===== config.mk =====
export PLATFORM = asap7
export DESIGN_NAME = fifo_ctrl_flat
export DESIGN_NICKNAME = d
export VERILOG_FILES = /design/src/rtl/fifo_ctrl_pkg.sv /design/src/rtl/fifo_ctrl_if.sv /design/src/rtl/fifo_ctrl_ptr_counter.sv /design/src/rtl/fifo_ctrl.sv /design/src/flat_wrapper.sv
export SDC_FILE = /design/constraint.sdc
export NUM_CORES = 1
export LEC_CHECK = 0
export BUFFER_PORTS_ARGS = -buffer_cell BUFx2_ASAP7_75t_R
export CORE_UTILIZATION = 45
export CORNER = BC
export CTS_CLUSTER_SIZE = 30
export DETAILED_ROUTE_END_ITERATION = 16
export GPL_ROUTABILITY_DRIVEN = 0
export PLACE_DENSITY = 0.74
export SETUP_SLACK_MARGIN = 30.0
export SYNTH_ARGS = -nofsm -noshare
export SYNTH_HDL_FRONTEND = slang
export SYNTH_SLANG_ARGS = --single-unit

===== constraint.sdc =====
# times in ps, capacitances in fF
create_clock -name CLK -period 142 [get_ports CLK]
set_input_delay 7.1 -clock CLK [delete_from_list [all_inputs] [get_ports CLK]]
set_output_delay 7.1 -clock CLK [all_outputs]
set_load 2 [all_outputs]

===== src/rtl/fifo_ctrl_pkg.sv =====
// Shared constants and types for the FIFO controller and its register file.
package fifo_ctrl_pkg;

  // Default address width; depth is 2**FIFO_N entries.
  localparam int FIFO_N = 2;

  // Data width of the register file sitting downstream of the controller.
  localparam int BITS = 4;

  // Qualified operation in a given cycle, encoded as {do_wr, do_rd}.
  typedef enum logic [1:0] {
    OP_IDLE = 2'b00,
    OP_POP  = 2'b01,
    OP_PUSH = 2'b10,
    OP_BOTH = 2'b11
  } op_e;

  // Number of entries for a given address width.
  function automatic int fifo_depth(input int n);
    return 1 << n;
  endfunction

endpackage


===== src/rtl/fifo_ctrl_if.sv =====
// Request/status bundle between a FIFO user (master) and the controller (slave).
interface fifo_ctrl_if
  import fifo_ctrl_pkg::*;
#(
  parameter int N = FIFO_N
) ();

  logic         wr;
  logic         rd;
  logic         err_clr;
  logic [N-1:0] address_w;
  logic [N-1:0] address_r;
  logic         WE;
  logic         full;
  logic         empty;
  logic         almost_full;
  logic         almost_empty;
  logic [N:0]   count;
  logic         overflow;
  logic         underflow;

  modport master (
    output wr, rd, err_clr,
    input  address_w, address_r, WE, full, empty, almost_full, almost_empty,
           count, overflow, underflow
  );

  modport slave (
    input  wr, rd, err_clr,
    output address_w, address_r, WE, full, empty, almost_full, almost_empty,
           count, overflow, underflow
  );

endinterface


===== src/rtl/fifo_ctrl_ptr_counter.sv =====
// N-bit wrapping pointer with async reset and increment enable.
module ptr_counter #(
  parameter int N = 2
) (
  input  logic         CLK,
  input  logic         RESET,
  input  logic         en,
  output logic [N-1:0] value
);

  // Advance by one when enabled; natural N-bit overflow gives the wrap.
  always_ff @(posedge CLK or posedge RESET) begin
    if (RESET) begin
      value <= '0;
    end else if (en) begin
      value <= value + N'(1);
    end
  end

endmodule


===== src/rtl/fifo_ctrl.sv =====
// Circular-FIFO control for a 2**N x BITS register file: pointers, occupancy,
// status flags and sticky error flags. Read data stays in the register file.
module fifo_ctrl
  import fifo_ctrl_pkg::*;
#(
  parameter int N        = FIFO_N,
  parameter int AF_LEVEL = (2 ** N) - 1,
  parameter int AE_LEVEL = 1
) (
  input  logic       CLK,
  input  logic       RESET,
  fifo_ctrl_if.slave bus
);

  localparam int         DEPTH   = fifo_depth(N);
  localparam logic [N:0] DEPTH_C = (N+1)'(DEPTH);
  localparam logic [N:0] AF_C    = (N+1)'(AF_LEVEL);
  localparam logic [N:0] AE_C    = (N+1)'(AE_LEVEL);

  logic [N-1:0] wptr;
  logic [N-1:0] rptr;
  logic [N:0]   count;
  logic         overflow;
  logic         underflow;
  logic         full;
  logic         empty;
  logic         do_wr;
  logic         do_rd;
  logic         ov_evt;
  logic         un_evt;
  op_e          op;

  assign full  = (count == DEPTH_C);
  assign empty = (count == '0);

  // A push into a full FIFO is allowed when a pop frees the head slot in the
  // same cycle; the head is read before the edge and overwritten at it.
  assign do_wr  = bus.wr & (~full | bus.rd);
  assign do_rd  = bus.rd & ~empty;
  assign ov_evt = bus.wr & ~do_wr;
  assign un_evt = bus.rd & ~do_rd;
  assign op     = op_e'({do_wr, do_rd});

  ptr_counter #(.N(N)) u_wptr (
    .CLK   (CLK),
    .RESET (RESET),
    .en    (do_wr),
    .value (wptr)
  );

  ptr_counter #(.N(N)) u_rptr (
    .CLK   (CLK),
    .RESET (RESET),
    .en    (do_rd),
    .value (rptr)
  );

  // Occupancy tracks accepted pushes minus accepted pops; never leaves 0..DEPTH.
  always_ff @(posedge CLK or posedge RESET) begin
    if (RESET) begin
      count <= '0;
    end else begin
      case (op)
        OP_PUSH: count <= count + (N+1)'(1);
        OP_POP:  count <= count - (N+1)'(1);
        default: count <= count;
      endcase
    end
  end

  // Sticky error flags: a new dropped request outranks a simultaneous clear.
  always_ff @(posedge CLK or posedge RESET) begin
    if (RESET) begin
      overflow  <= 1'b0;
      underflow <= 1'b0;
    end else begin
      overflow  <= ov_evt | (overflow  & ~bus.err_clr);
      underflow <= un_evt | (underflow & ~bus.err_clr);
    end
  end

  assign bus.address_w    = wptr;
  assign bus.address_r    = rptr;
  assign bus.WE           = do_wr & ~RESET;
  assign bus.full         = full;
  assign bus.empty        = empty;
  assign bus.almost_full  = (count >= AF_C);
  assign bus.almost_empty = (count <= AE_C);
  assign bus.count        = count;
  assign bus.overflow     = overflow;
  assign bus.underflow    = underflow;

endmodule


===== src/flat_wrapper.sv =====
// flat-port wrapper written by rule: the top's interface ports become plain ports
module fifo_ctrl_flat import fifo_ctrl_pkg::*;
#(
  parameter int N        = FIFO_N,
  parameter int AF_LEVEL = (2 ** N) - 1,
  parameter int AE_LEVEL = 1
)
  (CLK, RESET, bus_wr, bus_rd, bus_err_clr, bus_address_w, bus_address_r, bus_WE, bus_full, bus_empty, bus_almost_full, bus_almost_empty, bus_count, bus_overflow, bus_underflow);
  fifo_ctrl_if #(.N(N)) bus_i ();
  input  logic CLK;
  input  logic RESET;
  input wire logic [$bits(bus_i.wr)-1:0] bus_wr;
  input wire logic [$bits(bus_i.rd)-1:0] bus_rd;
  input wire logic [$bits(bus_i.err_clr)-1:0] bus_err_clr;
  output wire logic [$bits(bus_i.address_w)-1:0] bus_address_w;
  output wire logic [$bits(bus_i.address_r)-1:0] bus_address_r;
  output wire logic [$bits(bus_i.WE)-1:0] bus_WE;
  output wire logic [$bits(bus_i.full)-1:0] bus_full;
  output wire logic [$bits(bus_i.empty)-1:0] bus_empty;
  output wire logic [$bits(bus_i.almost_full)-1:0] bus_almost_full;
  output wire logic [$bits(bus_i.almost_empty)-1:0] bus_almost_empty;
  output wire logic [$bits(bus_i.count)-1:0] bus_count;
  output wire logic [$bits(bus_i.overflow)-1:0] bus_overflow;
  output wire logic [$bits(bus_i.underflow)-1:0] bus_underflow;
  assign bus_i.wr = bus_wr;
  assign bus_i.rd = bus_rd;
  assign bus_i.err_clr = bus_err_clr;
  assign bus_address_w = bus_i.address_w;
  assign bus_address_r = bus_i.address_r;
  assign bus_WE = bus_i.WE;
  assign bus_full = bus_i.full;
  assign bus_empty = bus_i.empty;
  assign bus_almost_full = bus_i.almost_full;
  assign bus_almost_empty = bus_i.almost_empty;
  assign bus_count = bus_i.count;
  assign bus_overflow = bus_i.overflow;
  assign bus_underflow = bus_i.underflow;
  fifo_ctrl #(.N(N), .AF_LEVEL(AF_LEVEL), .AE_LEVEL(AE_LEVEL)) u_core (.CLK(CLK), .RESET(RESET), .bus(bus_i));
endmodule

# Word-level counts from Yosys, hierarchy flattened
# Index checks and enable logic that the tools add are counted.
[word_totals] output_inout_bits=14 register_bits=9 word_cells=33
[classes] bitwise_logic=16 eq_ne=3 reduce_logical=2 magnitude_cmp=2 add_sub_neg=4 muxes=1
[op_table] op="1-bit AND" count=7
[op_table] op="1-bit NOT" count=6
[op_table] op="3-bit one-hot mux with 2 select lines" count=1
[op_table] op="2-bit by 1-bit adder with 2-bit output, second input constant" count=2
[op_table] op="3-bit by 1-bit adder with 3-bit output, second input constant" count=1
[op_table] op="3-bit equality test, second input constant" count=1
[op_table] op="3-bit by 2-bit >= comparator with 1-bit output, second input constant" count=1
[op_table] op="3-bit by 1-bit less-or-equal comparator with 1-bit output, second input constant" count=1
[op_table] op="3-bit logical NOT" count=1
[op_table] op="1-bit OR" count=3
[op_table] op="3-bit by 1-bit subtractor with 3-bit output, second input constant" count=1
[op_table] op="2-bit by 1-bit equality test with 1-bit output, second input constant" count=1
[op_table] op="2-bit equality test, second input constant" count=1
[op_table] op="2-bit nonzero test" count=1

# Logic depth before layout (Yosys ltp)
# Gate-level depths: netlist (run 1).
[depth] ltp_word=7 mapped_depth=5 depth_no_buf=4

# Modules after synthesis
# Synthesis (run 1) repeated with hierarchy kept, for this count alone.
[hier_totals] hier_cells=64 hier_area_um2=8.573
[by_module_without_submodules] mod="fifo_ctrl" instances=1 cells_each=46 seq_area_each_um2=1.895 area_each_um2=5.657
[by_module_without_submodules] mod="ptr_counter" instances=2 cells_each=9 seq_area_each_um2=0.758 area_each_um2=1.458

# Worst setup path after synthesis (run 1)
# Ideal clock, no wire load.
[synth_timing] path_type="reg-to-reg" start="register u_core.count[0] (netlist: u_core.bus.count[0])" end="register u_core.u_wptr.value[1]" arrival_time_ps=125.9 n_path_buf=1 required_time_ps=126.7 path_stages_with_launch=6 synth_period_minus_slack_ps=141.2 setup_time_ps=15.3 setup_slack_ps=0.8 cell_sequence="DFFASRHQNx1 BUFx6f NAND2x2 OR3x2 AND3x2 XNOR2x1"
[synth_via] elab_chain_len=4
[synth_lines] element="start: declaration" line="fifo_ctrl.sv:22" rtl="logic [N:0] count;"
[synth_lines] element="start signal: assignment" line="fifo_ctrl.sv:64" rtl="OP_PUSH: count <= count + (N+1)'(1);"
[synth_lines] element="start signal: assignment" line="fifo_ctrl.sv:65" rtl="OP_POP: count <= count - (N+1)'(1);"
[synth_lines] element="start signal: assignment" line="fifo_ctrl.sv:66" rtl="default: count <= count;"
[synth_lines] element="3-bit equality test" line="fifo_ctrl.sv:33" rtl="assign full = (count == DEPTH_C);"
[synth_lines] element="1-bit NOT" line="fifo_ctrl.sv:38" rtl="assign do_wr = bus.wr & (~full | bus.rd);"
[synth_lines] element="1-bit OR" line="fifo_ctrl.sv:38"
[synth_lines] element="1-bit AND" line="fifo_ctrl.sv:38"
[synth_lines] element="end signal: assignment" line="fifo_ctrl_ptr_counter.sv:16" rtl="value <= value + N'(1);"
[synth_lines] element="end: declaration" line="fifo_ctrl_ptr_counter.sv:8" rtl="output logic [N-1:0] value"
# No other way between the ends.
# A chain may end at the register's enable or synchronous reset.

# Worst setup path in the final report (run 1)
[layout_timing] start="register u_core.count[0] (netlist: u_core.bus.count[0])" end="output bus_WE"
[layout_via] elab_chain_len=5
[layout_lines] element="3-bit equality test" line="fifo_ctrl.sv:33"
[layout_lines] element="1-bit NOT" line="fifo_ctrl.sv:38"
[layout_lines] element="1-bit OR" line="fifo_ctrl.sv:38"
[layout_lines] element="1-bit AND" line="fifo_ctrl.sv:38"
[layout_lines] element="1-bit AND" line="fifo_ctrl.sv:84" rtl="assign bus.WE = do_wr & ~RESET;"
[layout_lines] element="end: declaration" line="flat_wrapper.sv:17" rtl="output wire logic [$bits(bus_i.WE)-1:0] bus_WE;"
# No other way between the ends.

==> results.ini, run 1 <==
[route]
dr.pass1.iters=1
wl_per_cell_um=1.486
drc=0
vias=761
antenna_left=0
viasPerCell=5.436
wl_um=208
drt_iter0_drc=0

[sta]
min_period_ps=158.7
period_share_pct=111.8
relSlewSlack_pct=86.85
hold_viol=0
fmax_mhz=6300
tightest_slew_ps=42.07
final.setup.tns_ps=-102.8
setup_slack_ps=-16.73
finalSetupViolCount=12
rsz0062_at_grt=yes
slew_viol_final=0
finalClockSkew_ps=1.220

[cts]
cts_max_path_buffers=2
cts_tree=built
clock_latency_ps=29
cts.sinks=9
cts-root-buf=BUFx2
htreeDepth=1
clk_pin_slew_ps=14
cts_buffers=3

[worst_hold_path]
hold_depth=3
hp-class=input port to flip-flop

[critical_path]
ff2ff_path_depth=6
start_kind=flip-flop
required_ps=135
end_kind=primary output
arrival_ps=152
reg2reg_to=u_core.bus.count[0]
crit_start=u_core.bus.count[0]
critical_path_class=flip-flop to primary output
r2r_start=u_core.bus.count[0]
rrSetupSlack_ps=-14
critical_path.max_fanout=4
critPathCapture=bus_WE

[global_route]
m4_usage_pct=2.474
grt_pass1_vias=728
grt_remaining_overflow=0
grt_pass1_wl_um=331
gr-usage-m2_pct=13.16
grt_util_m3_pct=13.71
grt_max_degree=10
top_usage_layer=M3
grt_usage_pct=6.690

[logic_synthesis]
synth_cell_types=25
ys.flop_type=DFFASRHQNx1
yosys_warnings=1
synthCells=60
async_flop_share_pct=100.0
synth_top_area_cell=DFFASRHQNx1
ys_ff_latch=9
postSynthAreaPerCell_um2=0.1371
seq_area_frac_synth_pct=41.49
netlist.area_leader.share_pct=41.49
yosysMostFrequentCell=INVx1
synthTopCellsByArea=DFFASRHQNx1, XNOR2x1, INVx1
ys_top_cells_by_count=INVx1, DFFASRHQNx1, AND2x2, AO21x1
synth_area_um2=8.223

[floorplanning]
die_area_um2=39.36
ios=19
die_h_um=6.274
row_count=15
core_um2=17.06
die_w_um=6.274
start_util_pct=48.20

[finish]
fill_cells=86
area_growth_pct=67.20
fin_util_pct=80.60
num-nets-final=116
multi_input_area_um2=3.718
diodes=0
drive_gt1_share_pct=57.27
ff_latch_area_um2=3.412

[power]
peakVddDrop_mv=14.30
power_switching_share_pct=36.26
p_leak_nw=8.772
p_comb_share_pct=70.4
pwr-share-clk_pct=8.6
power_frac_seq_pct=21.0
power.switching_mw=0.3066
powerDensity_nw_per_um2=61500
p_int_mw=0.5389

[placed_design]
port-buffer-count=18
hpwl_um=125.7

[job]
drv_cap=0

[status]
status=complete, but fails checks
violations=setup timing

[routing by layer]
| metal | wire length (µm) | part of all wire [%] | vias up |
|---|---|---|---|
| M7 | 0 | 0 | - |
| M6 | 0 | 0 | 0 |
| M5 | 7 | 3.4 | 0 |
| M4 | 20 | 9.6 | 11 |
| M3 | 112 | 54 | 50 |
| M2 | 67 | 32 | 423 |
| M1 | - | - | 277 |
[area by class of cell]
class                   count  share of cell area (%)
well taps                  30                   6.363
inverters                  14                   5.514
tie cells                   9                   2.863
multi-input cells          32                   27.04
flip-flops and latches      9                   24.81
clock buffers               4                   2.121
repair buffers             42                   31.28
[worst max-delay path: stages (launching register included)]
cell and delay, ps:
DFFASRHQNx1 43, BUFx6f 16, NAND2x2 7, OR3x2 27, AND3x1 14, BUFx3 14
[worst min-delay path by stage]
stage | from | end | slack [ps]
floorplan | RESET | u_core.bus.count[0] | 5
global placement | bus_err_clr | u_core.bus.underflow | 26
detailed placement | bus_err_clr | u_core.bus.overflow | 26
CTS | bus_wr | u_core.u_wptr.value[0] | 3
global route | RESET | u_core.u_rptr.value[0] | 3
finish | bus_wr | u_core.u_wptr.value[0] | 3
[sequential cells by signal, summed over array words and instances, names as in the netlist]
signal / flops
u_core.bus.underflow: 1
u_core.u_rptr.value: 2
u_core.bus.count: 3
u_core.bus.overflow: 1
u_core.u_wptr.value: 2
[per-stage QoR]
step	power, mW	instance area, µm²	setup WS (ps)	std cells	hold slack [ps]
5_1_grt	0.8690	13.75	-20.34	140	2.789
2_1_floorplan	0.4727	8.704	4.158	68	4.694
3_5_place_dp	0.5805	11.10	-1.467	119	25.87
4_1_cts	0.7910	13.22	-15.94	135	2.903
6_report	0.8455	13.75	-16.73	140	2.744
3_3_place_gp	0.5775	11.10	-0.3302	119	25.75
[cells by family (layout without fill, tap and decap cells)]
| kind of cell | after synthesis | after routing | synth area share [%] |
|---|---|---|---|
| buffers and inverters | 18 | 60 | 14.72 |
| flip-flops | 9 | 9 | 41.49 |
| XOR/XNOR | 3 | 3 | 6.383 |
| other | 1 | 9 | 0.5319 |
| AND/OR/NAND/NOR | 17 | 17 | 21.10 |
| AO/OA/AOI/OAI | 12 | 12 | 15.78 |
[placed cells by master, fill, tap and decap left out]
cell type and instances:
AND4x1 2, AO21x2 1, NAND2x1 1, AOI21x1 2, BUFx6f 14, INVx3 1, OR4x1 1, NAND2x2 1
INVx2 2, OR3x1 2, OR3x2 1, AO221x1 1, BUFx2 17, NOR2x2 1, AND3x1 1, AO32x1 2
AND3x4 2, INVx4 2, OA211x2 2, XNOR2x1 3, AO21x1 4, INVx1 9, AND2x2 4, BUFx3 15
NOR2x1 1, DFFASRHQNx1 9, TIEHIx1 9
[repair_timing]
item | 4_1_cts | 5_1_grt
gates resized for setup | 23 | 4
hold buffers | 3 | 0
pin swaps | 8 | 7
hold endpoints to repair | 11 | 0
endpoints found under the setup margin | 16 | 18
setup buffers | 9 | 5
[power groups by stage]
stage / Clock [mW] / Sequential, mW / Combinational, mW
floorplan: 0 / 0.168 / 0.304
global placement: 0 / 0.181 / 0.397
detailed placement: 0 / 0.182 / 0.399
CTS: 0.0723 / 0.180 / 0.539
global route: 0.0769 / 0.179 / 0.613
finish: 0.0730 / 0.177 / 0.595
Power figures use the tool's default switching activity.
==> run 2: changes to the inputs <==
Settings changed: BUFFER_PORTS_ARGS -buffer_cell BUFx2_ASAP7_75t_R to -buffer_cell BUFx4_ASAP7_75t_R.
==> results.ini, run 2 (synthesis results as in run 1) <==
[floorplanning]
die_area_um2=39.36  ; unchanged
start_util_pct=48.20  ; unchanged
core_um2=17.06  ; unchanged
row_count=15  ; unchanged
ios=19  ; unchanged
die_w_um=6.274  ; unchanged
die_h_um=6.274  ; unchanged

[placed_design]
port-buffer-count=18  ; unchanged
place_ws_ps=-1.459  ; was -1.467 ps
dpl_cell_area_um2=11.62  ; was 11.10 µm²
hpwl_um=131.2  ; was 125.7 µm

[finish]
diodes=0  ; unchanged
area_growth_pct=76.07  ; was 67.20%
drive_gt1_share_pct=58.04  ; was 57.27%
num-nets-final=118  ; was 116
largestRegisters=u_core.bus.count x3, u_core.u_rptr.value x2, u_core.u_wptr.value x2  ; unchanged
largest_reg_flops=3  ; unchanged
fill_cells=86  ; unchanged
regMostFlops=u_core.bus.count  ; unchanged
final_common_cell=BUFx6f  ; was BUFx2
final_area_um2=14.48  ; was 13.75 µm²
final_cell_mix=BUFx6f, BUFx3  ; was BUFx2, BUFx3, BUFx6f

[sta]
min_period_ps=158.6  ; was 158.7 ps
finalClockSkew_ps=1.802  ; was 1.220 ps
slew_viol_final=0  ; unchanged
finalSetupViolCount=12  ; unchanged
relSlewSlack_pct=87.57  ; was 86.85%
hold_viol=0  ; unchanged
period_share_pct=111.7  ; was 111.8%
final.setup.tns_ps=-115.2  ; was -102.8 ps
fmax_mhz=6307  ; was 6300 MHz
setup_slack_ps=-16.56  ; was -16.73 ps
rsz0062_at_grt=yes  ; unchanged
tightest_slew_ps=39.76  ; was 42.07 ps

[worst_hold_path]
hp-class=input port to flip-flop  ; unchanged
hp-start=bus_rd  ; was bus_wr
worstHoldEndpoint=u_core.bus.underflow  ; was u_core.u_wptr.value[0]
hold_depth=2  ; was 3

[cts]
cts_max_path_buffers=2  ; unchanged
cts-root-buf=BUFx2  ; unchanged
clock_latency_ps=29  ; about the same
cts.sinks=9  ; unchanged
cts_tree=built  ; unchanged
clk_pin_slew_ps=14  ; about the same
htreeDepth=1  ; unchanged
cts_buffers=3  ; unchanged

[route]
dr.pass1.iters=3  ; was 1
drc=0  ; unchanged
antenna_left=0  ; unchanged
wl_per_cell_um=1.528  ; was 1.486 µm
drt_iter0_drc=15  ; was 0
viasPerCell=5.232  ; was 5.436
wl_um=217  ; was 208 µm
vias=743  ; was 761

[job]
drv_cap=0  ; unchanged

[critical_path]
critical_path_class=flip-flop to primary output  ; unchanged
rrSetupSlack_ps=-14  ; about the same
required_ps=135  ; about the same
r2r_start=u_core.bus.count[0]  ; unchanged
ff2ff_path_depth=6  ; unchanged
arrival_ps=151  ; was 152 ps
critical_path.max_fanout=4  ; unchanged
reg2reg_to=u_core.bus.count[0]  ; unchanged
end_kind=primary output  ; unchanged
start_kind=flip-flop  ; unchanged

[global_route]
grt_max_degree=10  ; unchanged
grt_pass1_vias=713  ; was 728
grt_remaining_overflow=0  ; unchanged
grt_usage_pct=6.691  ; was 6.690%
grt_pass1_wl_um=326  ; was 331 µm

[status]
status=complete, but fails checks  ; unchanged
violations=setup timing  ; unchanged

[power]
powerDensity_nw_per_um2=62590  ; was 61500 nW/µm²
p_leak_nw=9.664  ; was 8.772 nW
peakVddDrop_mv=17.50  ; was 14.30 mV

## run 2: cell types whose count changed in the layout (fill, tap and decap cells not counted)
cell	delta
BUFx3	-1
AND2x2	-1
BUFx6f	+2
BUFx4f	+3
AND2x4	+1
BUFx4	+9
BUFx2	-11
## run 2: per-stage QoR
step	hold slack [ps]	power [mW]	utilization [%]	cells
final	2.370	0.9062	84.87	142
after detailed placement	30.75	0.6242	68.12	119
after global placement	30.61	0.6202	68.12	119
after CTS	1.815	0.8348	80.34	136
after floorplan	4.694	0.4727	-	68
after global routing	2.758	0.9291	84.87	142
## run 2: repair_timing
item,in CTS,in global routing
setup buffers,11,6
setup endpoints to repair,18,19
hold buffers,2,0
endpoints found under the hold margin,11,0
resized for setup,22,8
pin swaps,5,7
## run 2: worst max-delay path by stage
| stage | endpoint | from |
|---|---|---|
| finish | bus_WE | u_core.bus.count[1] |
| global route | bus_WE | u_core.bus.count[1] |
| CTS | bus_WE | u_core.bus.count[1] |
| detailed placement | u_core.bus.count[0] | u_core.bus.count[1] |
| global placement | u_core.bus.count[0] | u_core.bus.count[1] |
| floorplan | u_core.u_wptr.value[1] | u_core.bus.count[0] |
## run 2: layout make-up
class	instances	area [µm²]	share of cell area (%)
Timing Repair Buffer	44	4.972	34.34
Multi-Input combinational cell	32	3.776	26.08
Sequential cell	9	3.412	23.57
Tap cell	30	0.8748	6.042
Inverter	14	0.7582	5.237
Tie cell	9	0.3937	2.719
Clock buffer	4	0.2916	2.014
## run 2: metal layers
metal	track usage [%]	routed length, µm
M3	13.63	111
M2	13.27	77
M4	1.753	18
M7	0	0
M5	4.110	10
M6	0	0
## run 2: worst max-delay path, stage by stage, from the launching register on
cell	delay, ps
DFFASRHQNx1	55
NAND2x2	17
OR3x2	16
AND3x1	20
BUFx4f	14
## run 2: power by group
group / total [mW] / internal, mW / switching, mW
Clock: 0.0722 / 0.0373 / 0.0349
Sequential: 0.174 / 0.148 / 0.0258
Combinational: 0.660 / 0.404 / 0.256
Total: 0.906 / 0.589 / 0.317
